File: src/rtl/mom_sched.sv
// mom_sched: round-robin arbiter feeding one fixed-latency moment engine, with result tagging and drain/clear flush
module mom_sched #(
    parameter  int N_CH = 4,
    parameter  int DW   = 8,
    parameter  int RW   = 16,
    parameter  int LAT  = 2,
    localparam int CW   = (N_CH > 1) ? $clog2(N_CH) : 1
) (
    input  logic               clk,
    input  logic               rst,
    input  logic [N_CH-1:0]    req_valid,
    input  logic [N_CH*DW-1:0] req_data,
    output logic [N_CH-1:0]    req_ready,
    input  logic               flush_req,
    output logic               flush_busy,
    output logic               eng_valid,
    output logic [DW-1:0]      eng_data,
    output logic [CW-1:0]      eng_ch,
    output logic               eng_clr,
    input  logic [RW-1:0]      eng_result,
    output logic               res_valid,
    output logic [CW-1:0]      res_ch,
    output logic [RW-1:0]      res_data
);
    typedef enum logic [1:0] {RUN, DRAIN, CLEAR} state_t;
    localparam logic [CW:0] NC = N_CH[CW:0];
    state_t          r_state, w_state_nxt;
    logic [CW-1:0]   r_rr_ptr, w_gnt, w_off;
    logic [N_CH-1:0] w_rot;
    logic [CW:0]     w_sum;
    logic            w_hit, w_xfer;
    logic            r_eng_valid;
    logic [DW-1:0]   r_eng_data;
    logic [CW-1:0]   r_eng_ch;
    logic [LAT-1:0]  r_tag_v;
    logic [CW-1:0]   r_tag_ch [LAT];
    logic            r_res_valid;
    logic [CW-1:0]   r_res_ch;
    logic [RW-1:0]   r_res_data;

    // Rotate requests so rr_ptr sits at bit 0, take the lowest set bit, rotate the offset back
    always_comb begin
        w_rot = N_CH'({req_valid, req_valid} >> r_rr_ptr);
        w_hit = 1'b0;
        w_off = '0;
        for (int i = N_CH - 1; i >= 0; i--)
            if (w_rot[i]) begin
                w_hit = 1'b1;
                w_off = CW'(i);
            end
        w_sum = {1'b0, r_rr_ptr} + {1'b0, w_off};
        w_gnt = (w_sum >= NC) ? CW'(w_sum - NC) : w_sum[CW-1:0];
        req_ready = '0;
        if (rst && r_state == RUN && w_hit)
            req_ready[w_gnt] = 1'b1;
    end

    assign w_xfer = |req_ready;

    // Flush sequencing: leave DRAIN once nothing is issued or in flight, then pulse the engine clear
    always_comb begin
        w_state_nxt = r_state;
        case (r_state)
            RUN:     w_state_nxt = flush_req ? DRAIN : RUN;
            DRAIN:   w_state_nxt = (!r_eng_valid && !(|r_tag_v)) ? CLEAR : DRAIN;
            default: w_state_nxt = RUN;
        endcase
        flush_busy = r_state != RUN;
        eng_clr    = r_state == CLEAR;
    end

    // State, arbitration pointer and engine issue registers
    always_ff @(posedge clk) begin
        if (!rst) begin
            r_state     <= RUN;
            r_rr_ptr    <= '0;
            r_eng_valid <= 1'b0;
            r_eng_data  <= '0;
            r_eng_ch    <= '0;
        end else begin
            r_state     <= w_state_nxt;
            r_eng_valid <= w_xfer;
            if (w_xfer) begin
                r_rr_ptr   <= (w_gnt == CW'(N_CH - 1)) ? '0 : w_gnt + 1'b1;
                r_eng_data <= req_data[w_gnt*DW +: DW];
                r_eng_ch   <= w_gnt;
            end
        end
    end

    // Channel tags ride alongside the engine pipe; the exiting tag captures eng_result
    always_ff @(posedge clk) begin
        if (!rst) begin
            r_tag_v     <= '0;
            for (int i = 0; i < LAT; i++)
                r_tag_ch[i] <= '0;
            r_res_valid <= 1'b0;
            r_res_ch    <= '0;
            r_res_data  <= '0;
        end else begin
            r_tag_v[0]  <= r_eng_valid;
            r_tag_ch[0] <= r_eng_ch;
            for (int i = 1; i < LAT; i++) begin
                r_tag_v[i]  <= r_tag_v[i-1];
                r_tag_ch[i] <= r_tag_ch[i-1];
            end
            r_res_valid <= r_tag_v[LAT-1];
            if (r_tag_v[LAT-1]) begin
                r_res_ch   <= r_tag_ch[LAT-1];
                r_res_data <= eng_result;
            end
        end
    end

    assign eng_valid = r_eng_valid;
    assign eng_data  = r_eng_data;
    assign eng_ch    = r_eng_ch;
    assign res_valid = r_res_valid;
    assign res_ch    = r_res_ch;
    assign res_data  = r_res_data;
endmodule

File: config.mk
export PLATFORM = ihp-sg13g2
export DESIGN_NAME = mom_sched
export DESIGN_NICKNAME = d
export VERILOG_FILES = /design/src/rtl/mom_sched.sv
export SDC_FILE = /design/constraint.sdc
export NUM_CORES = 1
export LEC_CHECK = 0
export ABC_AREA = 1
export ABC_CLOCK_PERIOD_IN_PS = 3700
export BUFFER_PORTS_ARGS = -buffer_cell sg13g2_buf_2
export CAP_MARGIN = 20
export CORE_MARGIN = 18
export CORE_UTILIZATION = 55
export DETAILED_ROUTE_END_ITERATION = 8
export HOLD_SLACK_MARGIN = 0.1
export PLACE_DENSITY = 0.95
export SYNTH_ARGS = -nofsm -noshare
export SYNTH_HDL_FRONTEND = slang
export SYNTH_SLANG_ARGS = --single-unit
File: constraint.sdc
create_clock -name clk -period 3.7 [get_ports clk]
set_input_delay 0.37 -clock clk [delete_from_list [all_inputs] [get_ports clk]]
set_output_delay 0.37 -clock clk [all_outputs]
set_load 0.05 [all_outputs]
==> metrics, run 1 <==
largest net degree at the start of global routing 9; die area 15000 sq um; pins over their slew limit 0; Min Clock Period, post-route 2.29 ns; initial antenna violation count 0; post-synthesis xor/xnor area fraction 0%; vias in the first global route 2104; Netlist cell types 26; cts repair resizes 0; Final Cycle Share 61.9%; CP Launch Type flip-flop; FP Rows 22; f_max 436 MHz; CTS tree built; Max Cap Violations 0; DRC Markers 0; Mean Syn Cell Area 14.7 sq um; H-tree levels 3; Slew @ Worst Pin 0.307 ns; sequential-to-total area share from yosys stat 47.6%; clk_skew 0.00481 ns; CP Data Arrival Time 1.92 ns; Starting Density 57.6%; core area 7150 sq um; Setup crit end kind primary output; drt pass-1 iters 4; Post-CTS Setup Inserts 0; Yosys warnings 1; HP Start r_tag_ch[0][1]; compound-cell area share of the yosys netlist 12.1%; final setup fails 0; Hold Vio Cnt, Final 0; TritonCTS Buffers 9; P&R area growth vs syn 27.4%; Routed WL 8310 um; Vias 2104; RD Place Congestion 0.575; register bit total from synthesis 40; clock latency on the worst-skew pair 0.22 ns; unrepaired setup endpoints after global routing no; Cell Pwr Density 329 nW/um^2; Buffers on Ports 90; Antenna Nets Post-Route 0; # nets final 477; final core utilization 73.4%; Final Cell Area 5250 sq um; num ports 91; synthesized cell area 4120 sq um; placed cells 411; Setup TNS Final 0 ns; Clock Path Buffers 2; Area after DPL 5110 sq um; Wirelength per Cell 19.8 um; max-fanout violation count 0; number of fill cells in the layout 337; Slew headroom 87.8%; Post-Synthesis Cells 280; clk slew on worst S/H paths 0.04 ns; worst hold path class reg2reg; status complete, no violations; TAP cells 0; total power draw 1.72 mW; peak supply drop 4830 uV; DR iter-0 viols 98; Worst Setup Path Type reg2out; final std cells w/o fill 420; largest family of logic cells by synthesized area simple AND/OR/NAND/NOR gates; mux contribution to synthesized area 0%; layout cell share with drive strength beyond 1 31.4%; Post-DP HPWL 7030 um; Ant. Diodes 0; first-pass GRT wire length 13300 um; Root Driver buf_4; Overall Global Routing Usage 7.79%; RR Startpoint r_rr_ptr[1]; grt total ovfl 0; simple-gate share of the synthesized area 28.9%; Die H 123 um; CP startpoint r_rr_ptr[1]; clock sinks 40; Worst Path Max Fanout 8; Critical Path RT 3.33 ns; Die X-Extent 123 um; DR vias/cell 5.01; Leak Pwr 149 nW; Hold-fix buffers, CTS 0
[per-layer routing]
| metal | track usage, % | up-vias | routed length [um] |
|---|---|---|---|
| Metal3 | 12.0 | 45 | 3680 |
| Metal1 | - | 1169 | - |
| Metal4 | 0 | 2 | 181 |
| Metal5 | 0 | - | 4 |
| Metal2 | 20.2 | 888 | 4440 |
[Yosys cell counts, drive strengths merged]
cell type | count | share of area, %
nor4 | 1 | 0.26
buf | 14 | 5.3
or3 | 1 | 0.31
nor2b | 10 | 2.3
nand2 | 76 | 16
a21o | 8 | 2.5
o21ai | 19 | 4.2
inv | 36 | 5.9
dfrbpq | 40 | 48
a21oi | 23 | 5.2
nand3 | 31 | 6.8
a22oi | 1 | 0.26
tiehi | 1 | 0.18
and3 | 1 | 0.31
nor2 | 18 | 3.4
[flip-flops by register name, summed over array words and instances (netlist names)]
name	flops
r_state	2
r_rr_ptr	2
eng_valid	1
r_tag_v	2
eng_data	8
r_tag_ch	4
res_data	16
eng_ch	2
res_ch	2
res_valid	1
[final cells by class]
type	count	area [sq um]	area share [%]
clock buffers	9	131	2.49
flip-flops and latches	40	1960	37.4
inverters	36	241	4.60
repair buffers	106	933	17.8
multi-input cells	189	1690	32.2
tie cells	40	290	5.53
[critical path, stage by stage, from the launching register on]
cell and delay (ns):
dfrbpq_1 0.20, buf_1 0.28, nand3_1 0.19, nand2_2 0.08, nand2_2 0.06, nand2_2 0.04
nand3_1 0.15, nand2_2 0.15, buf_1 0.16, nor2b_2 0.14, nand2_2 0.06, inv_1 0.04
buf_2 0.14
[cell usage in the layout (no fill, tap or decap), types with 16 or more instances in the layout]
cell,n
o21ai_1,19
nand2_1,52
dfrbpq_1,40
buf_1,16
nand3_1,31
nand2_2,24
a21oi_1,22
buf_2,90
tiehi,40
inv_1,32
[path summary, 6_finish.rpt]
kind	to	slack (ns)	depth (start not counted)
max	req_ready[2]	1.41	12
min	r_tag_ch[1][1]	0.26	2
max reg2reg	eng_data[1]	1.81	13
min reg2reg	r_tag_ch[1][1]	0.26	2
[stage by stage]
| step | hold WS [ns] | worst slack [ns] |
|---|---|---|
| 2_1_floorplan | 0.241 | 1.99 |
| 3_3_place_gp | 0.244 | 1.79 |
| 3_5_place_dp | 0.252 | 1.69 |
| 4_1_cts | 0.263 | 1.43 |
| 5_1_grt | 0.281 | 1.26 |
| 6_report | 0.261 | 1.41 |
[cells by family (layout without fill, tap and decap cells)]
logic type      count (synthesis)  count (layout)
simple gates                  138             138
compound gates                 51              51
buf+inv                        50             151
flops                          40              40
other cells                     1              40
[power by group]
group | total (mW) | internal, mW | switching (mW)
clock network | 0.175 | 0.0889 | 0.0863
registers | 0.745 | 0.707 | 0.0381
logic | 0.803 | 0.261 | 0.542
total | 1.72 | 1.06 | 0.667
Note: power is estimated with default switching activity, not from simulation.
==> inputs of run 2 (changes only) <==
--- a/config.mk
+++ b/config.mk
@@ -6,14 +6,14 @@
 export NUM_CORES = 1
 export LEC_CHECK = 0
 export ABC_AREA = 1
-export ABC_CLOCK_PERIOD_IN_PS = 3700
+export ABC_CLOCK_PERIOD_IN_PS = 2300
 export BUFFER_PORTS_ARGS = -buffer_cell sg13g2_buf_2
 export CAP_MARGIN = 20
 export CORE_MARGIN = 18
-export CORE_UTILIZATION = 55
+export CORE_UTILIZATION = 51
 export DETAILED_ROUTE_END_ITERATION = 8
 export HOLD_SLACK_MARGIN = 0.1
-export PLACE_DENSITY = 0.95
+export PLACE_DENSITY = 0.93
 export SYNTH_ARGS = -nofsm -noshare
 export SYNTH_HDL_FRONTEND = slang
 export SYNTH_SLANG_ARGS = --single-unit
==> constraint.sdc (replaced) <==
create_clock -name clk -period 2.3 [get_ports clk]
set_input_delay 0.23 -clock clk [delete_from_list [all_inputs] [get_ports clk]]
set_output_delay 0.23 -clock clk [all_outputs]
set_load 0.05 [all_outputs]
==> run 2 against run 1 <==
Hold slack got worse by 0.085 ns. Sequential share of layout area hardly changed. Non-clock buffer count is the same. Via count shrank 1.0%. Count of clock-buffer cells in the layout is the same. Flip-flop and latch count stayed put. Routed wire length down 2.0%. Sequential power is 61% higher. Design area about the same. Critical path type unchanged. Critical endpoint is now req_ready[1].
==> metrics, run 2 (same netlist as run 1, synthesis figures left out) <==
status complete, no violations; Post-DP HPWL 6890 um (-1.9%); Setup TNS Final 0 ns (unchanged); cts repair resizes 0 (unchanged); register area 1960 sq um (unchanged); clk_skew 0.00446 ns (-0.000348 ns); Die H 126 um (+2.7%); max reg flops 16 (unchanged); Overall Global Routing Usage 7.18% (-0.62 points); Starting Density 53.1% (-4.6 points); peak supply drop 6940 uV (+44%); Cell Pwr Density 527 nW/um^2 (+60%); Final Cycle Share 89.3%; FP Rows 23 (+4.5%); RR Startpoint r_rr_ptr[1]; DP Worst Slack 0.428 ns (-1.26 ns); TritonCTS Buffers 9 (unchanged); Post-CTS Setup Inserts 0 (unchanged); worst r2r dst eng_data[0]; worst reg-to-reg path cell count 13 (unchanged); Wirelength per Cell 19.4 um (-2.0%); Antenna Nets Post-Route 0 (unchanged); drt pass-1 iters 4 (unchanged); clock latency on the worst-skew pair 0.22 ns (about the same); CP Data Arrival Time 1.83 ns (-0.09 ns); vias in the first global route 2086 (-0.86%); number of fill cells in the layout 393 (+17%); CTS tree built; Max Cap Violations 0 (unchanged); Critical-path top delay cell dfrbpq_1; Root Driver buf_4; f_max 487 MHz; grt total ovfl 0 (unchanged); largest net degree at the start of global routing 9 (unchanged); most frequent cells in the layout buf_2, nand2_1, dfrbpq_1, tiehi, inv_1; first-pass GRT wire length 12600 um (-5.2%); final setup fails 0 (unchanged); hold depth 3 (+1); DRC Markers 0 (unchanged); Routed WL 8140 um (-2.0%); Worst Path Max Fanout 8 (unchanged); Hold-fix buffers, CTS 0 (unchanged); pins over their slew limit 0 (unchanged); layout cell share with drive strength beyond 1 31.7% (+0.24 points); clock sinks 40 (unchanged); footprint of the multi-input gates 1690 sq um (unchanged); Setup crit end kind primary output; worst reg-to-reg setup slack 0.57 ns (-1.24 ns); Leak Pwr 188 nW (+26%); max-fanout violation count 0 (unchanged); Slew @ Worst Pin 0.245 ns (-0.0620 ns); H-tree levels 3 (unchanged); die area 15800 sq um (+5.5%); num ports 91 (unchanged); HP Start eng_result[11]; unrepaired setup endpoints after global routing no; most used cell, CP nand2_2; Clock Path Buffers 2 (unchanged); max incr delay on CP 0.30 ns (+0.02 ns); Setup WS post-layout 0.245 ns (-1.16 ns); clk slew on worst S/H paths 0.04 ns (about the same); Buffers on Ports 90 (unchanged); DR iter-0 viols 78 (-20%); Worst Setup Path Type reg2out; Min Clock Period, post-route 2.06 ns; most common cell after layout, fill and taps aside buf_2; crit-path leading delay family simple AND/OR/NAND/NOR gates; Critical Path RT 2.07 ns (-1.26 ns); P&R area growth vs syn 27.4% (about the same); Hold Path End res_data[11]; Die X-Extent 126 um (+2.7%); Slew headroom 90.2% (+2.5 points); worst hold path class in2reg; Ant. Diodes 0 (unchanged); Cell Chain, Critical Path buf_2, nand3_1, nand2_2, nand2_2, nand2_2, nand2_2, nand2_1, nand2_2, buf_1, nor2_1, inv_1, nor2_1, buf_2; DR vias/cell 4.96 (-1.0%); RD Place Congestion 0.591 (+2.8%); TAP cells 0 (unchanged); CP Launch Type flip-flop; initial antenna violation count 0 (unchanged); buffers and inverters on the worst path 4 (unchanged); core area 7760 sq um (+8.6%); # nets final 477 (unchanged); Vias 2083 (-1.0%); Hold Vio Cnt, Final 0 (unchanged)
## run 2: area by class of cell
class	instances	area share (%)
flip-flops and latches	40	37.3
multi-input cells	189	32.2
repair buffers	106	17.8
tie cells	40	5.53
inverters	36	4.60
clock buffers	9	2.49
## run 2: how the worst max path moves through the flow
stage	depth (start not counted)	end	start
after CTS	13	req_ready[1]	r_rr_ptr[1]
after global placement	13	req_ready[1]	r_rr_ptr[1]
final	13	req_ready[1]	r_rr_ptr[1]
after global routing	13	req_ready[1]	r_rr_ptr[1]
after detailed placement	13	req_ready[1]	r_rr_ptr[1]
after floorplan	12	r_rr_ptr[1]	r_rr_ptr[0]
## run 2: report_power, final
part,internal [mW],switching [mW]
clock network,0.143,0.142
logic,0.419,0.858
registers,1.14,0.0661
## run 2: worst min-delay path: stages
cell,delay [ns]
buf_2,0.06
inv_1,0.03
a21oi_1,0.05
## run 2: through the flow
step                cells  util, %  hold WS, ns  cell area, sq um  power [mW]
floorplan             319        -        0.241              4400        2.32
global placement      411     65.9        0.243              5110        2.44
detailed placement    411     65.9        0.248              5110        2.49
CTS                   420     67.6        0.166              5250        2.78
global route          420     67.6        0.163              5250        2.94
finish                420     67.6        0.176              5250        2.76
## run 2: routing by layer
| layer | vias up | global-route usage, % | wire length [um] |
|---|---|---|---|
| Metal1 | 1169 | - | - |
| Metal2 | 885 | 17.9 | 4300 |
| Metal3 | 29 | 11.6 | 3690 |
| Metal4 | 0 | 0 | 152 |
| Metal5 | - | 0 | 0 |
==> inputs of run 3 (changes only) <==
--- a/config.mk
+++ b/config.mk
@@ -9,7 +9,6 @@
 export ABC_CLOCK_PERIOD_IN_PS = 2300
 export BUFFER_PORTS_ARGS = -buffer_cell sg13g2_buf_2
 export CAP_MARGIN = 20
-export CORE_MARGIN = 18
 export CORE_UTILIZATION = 51
 export DETAILED_ROUTE_END_ITERATION = 8
 export HOLD_SLACK_MARGIN = 0.1
==> run 3 against run 2 <==
Sequential power barely moved. Routed wire length grew 3.1%. Largest power group unchanged. Via count increased by 1.2%. Count of clock-buffer cells in the layout unchanged. Non-clock buffer count is 2 higher. Sequential share of layout area down 0.090 points. Combinational power about the same. Cell count increased by 0.48%. Design area is 0.24% higher. Critical path depth did not move. Setup slack lost 0.022 ns. Power is 0.31% higher.
==> metrics, run 3 (same netlist as run 1, synthesis figures left out) <==
Critical Path RT 2.07 ns (about the same); Routed WL 8390 um (+3.1%); CTS tree built; RD Place Congestion 0.591 (about the same); Cell Chain, Critical Path buf_1, nand3_1, nand2_2, nand2_2, nand2_2, nand3_1, nand2_1, nand2_2, buf_1, nor2b_2, nand2_2, inv_1, buf_2; grt total ovfl 0 (unchanged); Vias 2109 (+1.2%); core area 7760 sq um (unchanged); first-pass GRT wire length 13100 um (+3.8%); Min Clock Period, post-route 2.08 ns (+0.0218 ns); Post-CTS Setup Inserts 0 (unchanged); Buffers on Ports 90 (unchanged); TAP cells 0 (unchanged); Setup WS post-layout 0.223 ns (-0.0218 ns); peak supply drop 5580 uV (-20%); unrepaired setup endpoints after global routing no; f_max 482 MHz (-1.0%); CP Launch Type flip-flop; TritonCTS Buffers 9 (unchanged); Starting Density 53.1% (unchanged); most common cell after layout, fill and taps aside buf_2; worst reg-to-reg setup slack 0.43 ns (-0.14 ns); Die X-Extent 125 um (-0.79%); vias in the first global route 2111 (+1.2%); clk_skew 0.00368 ns (-0.000778 ns); largest net degree at the start of global routing 9 (unchanged); P&R area growth vs syn 27.7%; Leak Pwr 181 nW (-3.7%); Worst Path Max Fanout 8 (unchanged); Hold Vio Cnt, Final 0 (unchanged); Antenna Nets Post-Route 0 (unchanged); status complete, no violations; Overall Global Routing Usage 7.47% (+0.30 points); worst hold path class in2reg; Worst Setup Path Type reg2out; Post-DP HPWL 7110 um (+3.1%); Hold Slack 0.177 ns (+0.000919 ns); clock latency on the worst-skew pair 0.21 ns (about the same); Hold-fix buffers, CTS 0 (unchanged); layout cell share with drive strength beyond 1 31.3% (-0.39 points); max reg flops 16 (unchanged); CP Data Arrival Time 1.85 ns (+0.02 ns); Setup TNS Final 0 ns (unchanged); pins over their slew limit 0 (unchanged); final setup fails 0 (unchanged); max incr delay on CP 0.30 ns (about the same); total power draw 2.77 mW (+0.31%); Die H 125 um (-0.79%); clk slew on worst S/H paths 0.04 ns (about the same); Slew headroom 87.2% (-3.1 points); DP Worst Slack 0.434 ns (+0.00588 ns); # nets final 479 (+0.42%); Root Driver buf_4; DR iter-0 viols 115 (+47%); Final Cycle Share 90.3% (+0.95 points); num ports 91 (unchanged); Setup crit end kind primary output; DR vias/cell 5.00 (+0.77%); number of fill cells in the layout 423 (+7.6%); max-fanout violation count 0 (unchanged); DRC Markers 0 (unchanged); FP Rows 23 (unchanged); Ant. Diodes 0 (unchanged); most used cell, CP nand2_2; Wirelength per Cell 19.9 um (+2.6%); Critical-path top delay cell dfrbpq_1; Slew @ Worst Pin 0.322 ns (+0.0772 ns); Max Cap Violations 0 (unchanged); initial antenna violation count 0 (unchanged); cts repair resizes 0 (unchanged); clock sinks 40 (unchanged); drt pass-1 iters 4 (unchanged); die area 15600 sq um (-1.6%); most frequent cells in the layout buf_2, nand2_1, dfrbpq_1, tiehi, inv_1; Cell Pwr Density 527 nW/um^2 (about the same); Clock Path Buffers 2 (unchanged); H-tree levels 3 (unchanged)
## run 3: cell count changes in the layout (fill, tap and decap cells not counted), sizes merged
| cell | delta |
|---|---|
| buf | +2 |
## run 3: critical path: cells and delay by family, from the launching register on
family | cells | cell delay, ns
DFF | 1 | 0.30
and+or+nand+nor | 9 | 0.77
buffers and inverters | 4 | 0.56
## run 3: layout make-up
type,count,area [sq um],share of cell area [%]
repair buffers,108,947,18.0
clock buffers,9,131,2.48
tie cells,40,290,5.52
flip-flops and latches,40,1960,37.3
multi-input cells,189,1690,32.1
inverters,36,241,4.59
## run 3: stage by stage
step	area (sq um)	util, %	cells
floorplan	4400	-	319
global placement	5130	66.1	413
detailed placement	5130	66.1	413
CTS	5260	67.8	422
global route	5260	67.8	422
finish	5260	67.8	422
## run 3: path summary, 6_finish.rpt
kind | start | endpoint | cells after the start
setup reg to reg | r_rr_ptr[1] | eng_data[1] | 14
setup / recovery | r_rr_ptr[1] | req_ready[2] | 13
hold / removal | eng_result[11] | res_data[11] | 3
hold reg to reg | r_tag_ch[0][1] | r_tag_ch[1][1] | 2
## run 3: power breakdown
| part | internal, mW | switching (mW) | total (mW) |
|---|---|---|---|
| Sequential | 1.14 | 0.0667 | 1.20 |
| Combinational | 0.423 | 0.862 | 1.28 |
| Clock | 0.143 | 0.141 | 0.284 |
| Total | 1.70 | 1.07 | 2.77 |
## run 3: layer usage
| metal | vias to the layer above | global-route usage [%] | share of wire [%] | routed length, um |
|---|---|---|---|---|
| Metal1 | 1172 | - | - | - |
| Metal2 | 901 | 19.6 | 54 | 4530 |
| Metal3 | 36 | 11.4 | 44 | 3680 |
| Metal4 | 0 | 0 | 2.1 | 179 |
| Metal5 | - | 0 | 0 | 0 |
